[src/rtl/i2s_tx_master.sv]
// I2S transmit master with Philips framing: sck/ws are generated from clk_i by a
// programmable divider, and left/right words are served from an internal FIFO.
module i2s_tx_master #(
    parameter int unsigned SAMPLE_W   = 16,
    parameter int unsigned FIFO_DEPTH = 8,
    localparam int unsigned AW = $clog2(FIFO_DEPTH),
    localparam int unsigned LW = AW + 1
) (
    input  logic                clk_i,
    input  logic                rst_i,
    input  logic                en,
    input  logic [7:0]          prescale,
    input  logic                flush,
    input  logic [SAMPLE_W-1:0] in_data,
    input  logic                in_valid,
    output logic                in_ready,
    input  logic [LW-1:0]       fifo_thr,
    output logic [LW-1:0]       fifo_level,
    output logic                underflow,
    input  logic                underflow_clr,
    output logic                irq,
    output logic                sck,
    output logic                ws,
    output logic                sdo
);
    localparam int unsigned BW = $clog2(SAMPLE_W);
    localparam logic [BW-1:0] LastBit = BW'(SAMPLE_W - 1);
    localparam logic [BW-1:0] LsbPrev = BW'(SAMPLE_W - 2);

    localparam logic [1:0] StIdle = 2'd0;
    localparam logic [1:0] StRun  = 2'd1;
    localparam logic [1:0] StStop = 2'd2;

    logic [1:0]          state_q, state_d;
    logic                sck_q, sck_d;
    logic                ws_q, ws_d;
    logic [SAMPLE_W-1:0] shift_q, shift_d;
    logic [BW-1:0]       bit_cnt_q, bit_cnt_d;
    logic [7:0]          div_q, div_d;
    logic [7:0]          presc_q, presc_d;
    logic [AW:0]         wr_q, wr_d;
    logic [AW:0]         rd_q, rd_d;
    logic                underflow_q, underflow_d;
    logic                irq_q, irq_d;
    logic [SAMPLE_W-1:0] mem_q [FIFO_DEPTH];

    logic [LW-1:0] level;
    logic          empty, push, load, tc, fall;

    // FIFO bookkeeping; pointers carry one extra wrap bit so full != empty.
    always_comb begin
        level       = wr_q - rd_q;
        empty       = (level == '0);
        in_ready    = (level != LW'(FIFO_DEPTH));
        push        = in_valid && in_ready && !flush;
        wr_d        = flush ? '0 : wr_q + LW'(push);
        rd_d        = flush ? '0 : rd_q + LW'(load && !empty);
        underflow_d = (load && empty) ? 1'b1 : (underflow_clr ? 1'b0 : underflow_q);
        irq_d       = ((state_q == StRun) && (level <= fifo_thr)) || underflow_q;
    end

    always_comb begin
        state_d   = state_q;
        sck_d     = sck_q;
        ws_d      = ws_q;
        shift_d   = shift_q;
        bit_cnt_d = bit_cnt_q;
        div_d     = div_q;
        presc_d   = presc_q;
        load      = 1'b0;
        tc        = (div_q == presc_q);
        fall      = tc && sck_q;
        case (state_q)
            StIdle: begin
                if (en && !empty) begin
                    state_d   = StRun;
                    presc_d   = prescale;
                    ws_d      = 1'b0;
                    sck_d     = 1'b0;
                    shift_d   = '0;
                    bit_cnt_d = LastBit;
                    div_d     = '0;
                end
            end
            default: begin
                if (state_q == StRun && !en) begin
                    state_d = StStop;
                end else if (state_q == StStop && en) begin
                    state_d = StRun;
                end
                if (tc) begin
                    div_d = '0;
                    sck_d = ~sck_q;
                end else begin
                    div_d = div_q + 8'd1;
                end
                if (fall) begin
                    if (bit_cnt_q == LastBit) begin
                        // ws low at a word boundary means the next slot is a left word.
                        if (state_q == StStop && !en && !ws_q) begin
                            state_d = StIdle;
                            sck_d   = 1'b0;
                            ws_d    = 1'b1;
                            shift_d = '0;
                            div_d   = '0;
                        end else begin
                            load      = 1'b1;
                            bit_cnt_d = '0;
                            shift_d   = empty ? '0 : mem_q[rd_q[AW-1:0]];
                        end
                    end else begin
                        bit_cnt_d = bit_cnt_q + 1'b1;
                        shift_d   = {shift_q[SAMPLE_W-2:0], 1'b0};
                        if (bit_cnt_q == LsbPrev) begin
                            ws_d = ~ws_q;
                        end
                    end
                end
            end
        endcase
    end

    always_ff @(posedge clk_i or posedge rst_i) begin
        if (rst_i) begin
            state_q     <= StIdle;
            sck_q       <= 1'b0;
            ws_q        <= 1'b1;
            shift_q     <= '0;
            bit_cnt_q   <= '0;
            div_q       <= '0;
            presc_q     <= '0;
            wr_q        <= '0;
            rd_q        <= '0;
            underflow_q <= 1'b0;
            irq_q       <= 1'b0;
        end else begin
            state_q     <= state_d;
            sck_q       <= sck_d;
            ws_q        <= ws_d;
            shift_q     <= shift_d;
            bit_cnt_q   <= bit_cnt_d;
            div_q       <= div_d;
            presc_q     <= presc_d;
            wr_q        <= wr_d;
            rd_q        <= rd_d;
            underflow_q <= underflow_d;
            irq_q       <= irq_d;
        end
    end

    always_ff @(posedge clk_i) begin
        if (push) begin
            mem_q[wr_q[AW-1:0]] <= in_data;
        end
    end

    assign fifo_level = level;
    assign underflow  = underflow_q;
    assign irq        = irq_q;
    assign sck        = sck_q;
    assign ws         = ws_q;
    assign sdo        = shift_q[SAMPLE_W-1];
endmodule

[config.mk]
export PLATFORM = asap7
export DESIGN_NAME = i2s_tx_master
export DESIGN_NICKNAME = d
export VERILOG_FILES = /design/src/rtl/i2s_tx_master.sv
export SDC_FILE = /design/constraint.sdc
export NUM_CORES = 1
export LEC_CHECK = 0
export ABC_AREA = 1
export BUFFER_PORTS_ARGS = -buffer_cell BUFx4_ASAP7_75t_R
export CORE_UTILIZATION = 62
export CORNER = WC
export CTS_CLUSTER_SIZE = 16
export DETAILED_ROUTE_END_ITERATION = 10
export GPL_TIMING_DRIVEN = 1
export PLACE_DENSITY = 0.89
export SETUP_SLACK_MARGIN = 20.0
export SYNTH_ARGS = -nofsm -noshare
export SYNTH_HDL_FRONTEND = slang
export SYNTH_SLANG_ARGS = --single-unit
[constraint.sdc]
# times in ps, capacitances in fF
create_clock -name clk_i -period 740 [get_ports clk_i]
set_input_delay 74 -clock clk_i [delete_from_list [all_inputs] [get_ports clk_i]]
set_output_delay 74 -clock clk_i [all_outputs]
set_load 10 [all_outputs]
==> results of run 1 <==
==> cell usage after synthesis (15+ instances only) <==
cell type    number
AO21x1           85
AND2x2           19
INVx1            56
BUFx6f           15
AOI22x1          17
OR2x2            25
BUFx2            39
DFFHQNx1        128
BUFx3            18
NAND2x1         172
OAI22x1          17
DFFASRHQNx1      50
XOR2x2           18
OA21x2           69
OAI21x1         131
NOR2x1           27
==> layer usage <==
metal	share of wire	GRT usage	up-vias
M1	-	-	3242
M2	0.36	0.233	4724
M3	0.53	0.224	459
M4	0.095	0.0259	57
M5	0.019	0.0210	2
M6	0	0.000226	2
M7	0.00043	0.000816	-
==> repair_timing <==
item | 4_1_cts | 5_1_grt
endpoints found under the hold margin | 13 | 0
hold buffers | 13 | 0
setup endpoints to repair | 0 | 0
setup buffers | 0 | 0
==> sequential cells by signal, indices dropped and copies added, names as in the netlist <==
signal,flops
bit_cnt_q,4
div_q,8
irq,1
mem_q,128
presc_q,8
rd_q,4
sck,1
shift_q,16
state_q,2
underflow,1
wr_q,4
ws,1
==> layout make-up <==
cell class	instances	area, µm²
clock buffer	21	4.43
clock inverter	11	2.64
fill	1009	63.6
inverter	62	2.87
multi-input combinational	637	66.2
sequential	178	56.3
tap	106	3.09
tie	50	2.19
timing repair buffer	78	7.36
==> cell families (layout without fill, tap and decap cells) <==
logic type,Yosys count,after routing,share of synthesized area
compound gates,343,343,0.284
xor+xnor,19,19,0.0229
fa+ha+maj,3,3,0.00351
buf+inv,138,172,0.0778
flops,178,178,0.424
other cells,1,50,0.000329
simple gates,272,272,0.187
==> worst max-delay path: stages, from the launching register on <==
cell         delay, ps
DFFASRHQNx1        127
INVx3               44
NOR2x2              26
FAx1                44
XOR2x2              58
NAND2x1             38
INVx2               23
AOI21x1             56
AND3x1              91
BUFx6f              71
NAND2x1             29
OAI21x1             16
==> how the worst min path moves through the flow <==
| stage | startpoint | slack [ps] | cells after the start | to |
|---|---|---|---|---|
| floorplan | flush | 63 | 1 | wr_q[2] |
| global placement | mem_q[5][9] | 74 | 1 | mem_q[5][9] |
| detailed placement | mem_q[6][7] | 75 | 1 | mem_q[6][7] |
| CTS | in_data[5] | 3 | 3 | mem_q[3][5] |
| global route | in_data[5] | 0.2 | 3 | mem_q[3][5] |
| finish | in_data[12] | 3 | 3 | mem_q[1][12] |
==> power breakdown <==
group	total, mW	switching (mW)	internal (mW)
clock	0.198	0.0911	0.107
sequential	0.292	0.0283	0.264
combinational	0.133	0.0655	0.0659
==> per-stage QoR <==
step	hold WS (ps)	power, mW
floorplan	62.9	0.415
global placement	74.2	0.427
detailed placement	75.4	0.430
CTS	3.30	0.623
global route	0.184	0.639
finish	2.67	0.623
==> metrics.txt, run 1 <==
outcome completed; Period Utilization, post-route 0.897; commonest non-fill, non-tap cell in the layout NAND2x1; critical path class reg2reg; die width ~17 µm; Worst-path clk slew around 31 ps; number of global-route vias before repair ~8000; WL M4 between 200 and 250 µm; setup TNS 0 ps; measured slew at the worst slew-check pin ~240 ps; FF-to-FF path depth 11; Max Buffers Root-to-Sink 2; Yosys top cell area share 0.281; M2 wire length 827 µm; minimum clock period 664 ps; largest net degree at the start of global routing 40; FF-to-FF setup slack roughly 76 ps; synthesized area roughly 130 µm²; pre-CTS setup slack between 70 and 80 ps; top cells by area, synth DFFHQNx1 (28%), DFFASRHQNx1 (14%), OAI21x1 (12%); overall routing resource usage 0.104; CP Launch Type flip-flop; post_cts resized 0; GP Congestion around 0.57; clk root buf BUFx4; Yosys cell types 35; Die ar. 277 µm²; first-pass iteration count of the detailed router 4; Synth Register Bits between 150 and 200; Post-synth top flop DFFHQNx1; Worst setup endpoint mem_q[6][4]; drt wl/cell roughly 2.0 µm; DRC Markers 0; CTS sink count ~180; Critical Path AT about 770 ps; FF-to-FF Start wr_q[0]; most frequent cells in the layout NAND2x1 (172), OAI21x1 (131), DFFHQNx1 (128), AO21x1 (85), OA21x2 (69); Finished Cell Area between 100 and 150 µm²; IO buf count 43; Worst Path Max Fanout 28; fin. max-slew vios 0; gr ovfl total 0; Die H approximately 17 µm; First DRT Iteration DRCs 152; DR WL M3 between 1000 and 1500 µm; CTS buffer count 17; Rows 53; CP required between 800 and 900 ps; CORE AREA 209 µm²; Via density between 7 and 8; H-tree levels 4; CP startpoint wr_q[0]; Fin. Hold Viols 0; final antenna-violating net count 0; post-layout net count approximately 1100; max_cap viols 0; Syn. warnings 1; final-report setup violation count 0; Initial Util 0.636; Mapped Avg Cell Area about 0.14 µm²; Seq/Total Area, Yosys 0.424; Routed WL between 2000 and 2500 µm; fin util 0.695; post-place instance area ~140 µm²; IO Pins 44; worst-skew pair later-pin latency roughly 130 ps; crit path capture type flip-flop; slew margin rel. 0.251; Inst Count DP 1098; share of cells above drive strength 1 0.263; first-pass GRT wire length approximately 3800 µm; Final WS setup 75.9 ps; worst hold path class in2reg; vias post-DR between 8000 and 9000; PD cells 4300 nW/µm²; Yosys top cell by area DFFHQNx1; Inserted Diodes 0; Peak VDD IR between 1500 and 2000 µV; HPWL after DPL approximately 1600 µm; synthesized instance count between 900 and 1000; CTS tree built; r2r endpoint mem_q[6][4]; non-filler cells in the finished layout approximately 1100; leakage between 1500 and 2000 nW; Area Overhead vs Synth 9.23%; RSZ-0062 raised after global routing no; share of synthesized registers carrying an async set or reset 0.281; f_max approximately 1500 MHz; clk_skew slightly above 10 ps
Power figures use the tool's default switching activity.
==> run 2: changes to the inputs <==
- CORE_UTILIZATION: 62 -> 40
- PLACE_DENSITY: 0.89 -> 0.65
==> metrics.txt, run 2 (same netlist as run 1, synthesis figures left out) <==
vias post-DR 8276 (was 8486); Hold Buf Count CTS 13 (unchanged); clk_skew 8.65 ps (was 10.3 ps); FF-to-FF setup slack 69 ps (was 76 ps); cell-by-cell trace of the critical path INVx3 > NOR2x2 > FAx1 > XOR2x2 > NAND2x1 > INVx2 > AOI21x1 > NAND2x2 > NOR2x2 > BUFx2 > NAND2x1 > OAI21x1 (was INVx3 > NOR2x2 > FAx1 > XOR2x2 > NAND2x1 > INVx2 > AOI21x1 > AND3x1 > BUFx6f > NAND2x1 > OAI21x1); gr ovfl total 0 (unchanged); Max Buffers Root-to-Sink 2 (unchanged); post-layout net count 1062 (was 1059); Rows 67 (was 53); minimum clock period 671 ps (was 664 ps); measured slew at the worst slew-check pin 244 ps (was 240 ps); first-pass GRT wire length 3870 µm (was 3800 µm); Via density 7.06 (was 7.42); post_cts resized 0 (unchanged); origin of the worst min-delay path in_data[2] (was in_data[12]); final-report setup violation count 0 (unchanged); Worst-path clk slew 28 ps (was 31 ps); setup TNS 0 ps (unchanged); Post-CTS Setup Bufs 0 (unchanged); post-place instance area 138 µm² (was 137 µm²); CP required 839 ps (was 841 ps); worst-skew pair later-pin latency 126 ps (was 129 ps); fin. max-slew vios 0 (unchanged); Initial Util 0.405 (was 0.636); CORE AREA 328 µm² (was 209 µm²); most frequent cells in the layout NAND2x1 (172), OAI21x1 (131), DFFHQNx1 (128), AO21x1 (85), OA21x2 (69) (unchanged); Finished Cell Area 145 µm² (about the same); H-tree levels 4 (unchanged); hold depth 3 (unchanged); slew margin rel. 0.237 (was 0.251); Peak VDD IR 2000 µV (was 1780 µV); critical path class reg2reg (unchanged); Period Utilization, post-route 0.907 (was 0.897); FF-to-FF Start wr_q[0] (unchanged); outcome completed (unchanged); r2r endpoint mem_q[5][7] (was mem_q[6][4]); First DRT Iteration DRCs 133 (was 152); drt wl/cell 2.07 µm (was 2.03 µm); worst hold path class in2reg (unchanged); DR WL M3 1150 µm (was 1220 µm); Die H 20.2 µm (was 16.6 µm); CP Launch Type flip-flop (unchanged); Area Overhead vs Synth 9.32% (was 9.23%); share of cells above drive strength 1 0.265 (was 0.263); WL M4 169 µm (was 221 µm); final antenna-violating net count 0 (unchanged); PD cells 4280 nW/µm² (was 4300 nW/µm²); die width 20.2 µm (was 16.6 µm); IO Pins 44 (unchanged); Critical Path AT 770 ps (was 765 ps); Fin. Hold Viols 0 (unchanged); Min-Delay Endpoint mem_q[0][2] (was mem_q[1][12]); f_max 1490 MHz (was 1510 MHz); largest net degree at the start of global routing 51 (was 40); Routed WL 2420 µm (was 2320 µm); CTS tree built (unchanged); clk root buf BUFx4 (unchanged); M2 wire length 1070 µm (was 827 µm); GP Congestion 0.535 (was 0.568); crit path capture type flip-flop (unchanged); Die ar. 409 µm² (was 277 µm²); max_cap viols 0 (unchanged); Worst Path Max Fanout 16 (was 28); fin util 0.442 (was 0.695); Inserted Diodes 0 (unchanged); max reg flops 128 (unchanged); RSZ-0062 raised after global routing no (unchanged); HPWL after DPL 1600 µm (was 1550 µm); first-pass iteration count of the detailed router 4 (unchanged); number of global-route vias before repair 7490 (was 7951); CTS sink count 178 (unchanged); IO buf count 43 (unchanged); leakage 1750 nW (about the same); FF-to-FF path depth 12 (was 11); CP max-delay cell DFFASRHQNx1 (unchanged); commonest non-fill, non-tap cell in the layout NAND2x1 (unchanged); slowest stage delay, CP 127 ps (about the same); overall routing resource usage 0.0740 (was 0.104); DRC Markers 0 (unchanged); CTS buffer count 17 (unchanged)
[run 2: worst max-delay path, delay by kind of cell, from the launching register on]
kind                       cells  cell delay, ps
and+or+nand+nor                5             179
buffers and inverters          3             152
DFF                            1             127
AOI/OAI and AO/OA              2              74
xor gates and xnor gates       1              58
adders and majority gates      1              44
[run 2: how the worst max path moves through the flow]
stage	start	slack, ps	endpoint	cells after the start
2_1_floorplan	rd_q[0]	-17	irq	10
3_3_place_gp	wr_q[0]	80	mem_q[2][5]	12
3_5_place_dp	wr_q[0]	67	mem_q[2][8]	12
4_1_cts	wr_q[0]	66	mem_q[2][8]	12
5_1_grt	wr_q[0]	35	mem_q[5][10]	12
6_report	wr_q[0]	69	mem_q[5][7]	12
[run 2: metal layers]
layer | track usage | vias to the layer above | part of all wire
M7 | 0 | - | 0
M6 | 0 | 0 | 0
M5 | 0.0136 | 0 | 0.014
M4 | 0.0228 | 30 | 0.070
M3 | 0.142 | 298 | 0.47
M2 | 0.182 | 4701 | 0.44
M1 | - | 3247 | -
[run 2: final cells by class]
type                       count  area, µm²
inverter                      62       2.87
fill                        1617        183
clock inverter                 9       1.63
clock buffer                  22       4.55
multi-input combinational    637       66.2
timing repair buffer          81       7.55
tie                           50       2.19
tap                          134       3.91
sequential                   178       56.3
[run 2: metrics by stage]
stage | instances | worst slack (ps) | total power [mW] | hold WS, ps
floorplan | 1003 | -16.7 | 0.415 | 62.9
global placement | 1126 | 80.4 | 0.428 | 74.2
finish | 1173 | 68.6 | 0.621 | 6.36
detailed placement | 1126 | 67.2 | 0.430 | 75.0
CTS | 1170 | 65.6 | 0.624 | 1.86
global route | 1173 | 35.2 | 0.640 | 0.628
[run 2: power by group]
part           switching (mW)  internal, mW
Sequential             0.0276         0.264
Combinational          0.0644        0.0660
Clock                  0.0900         0.107
Total                   0.182         0.437
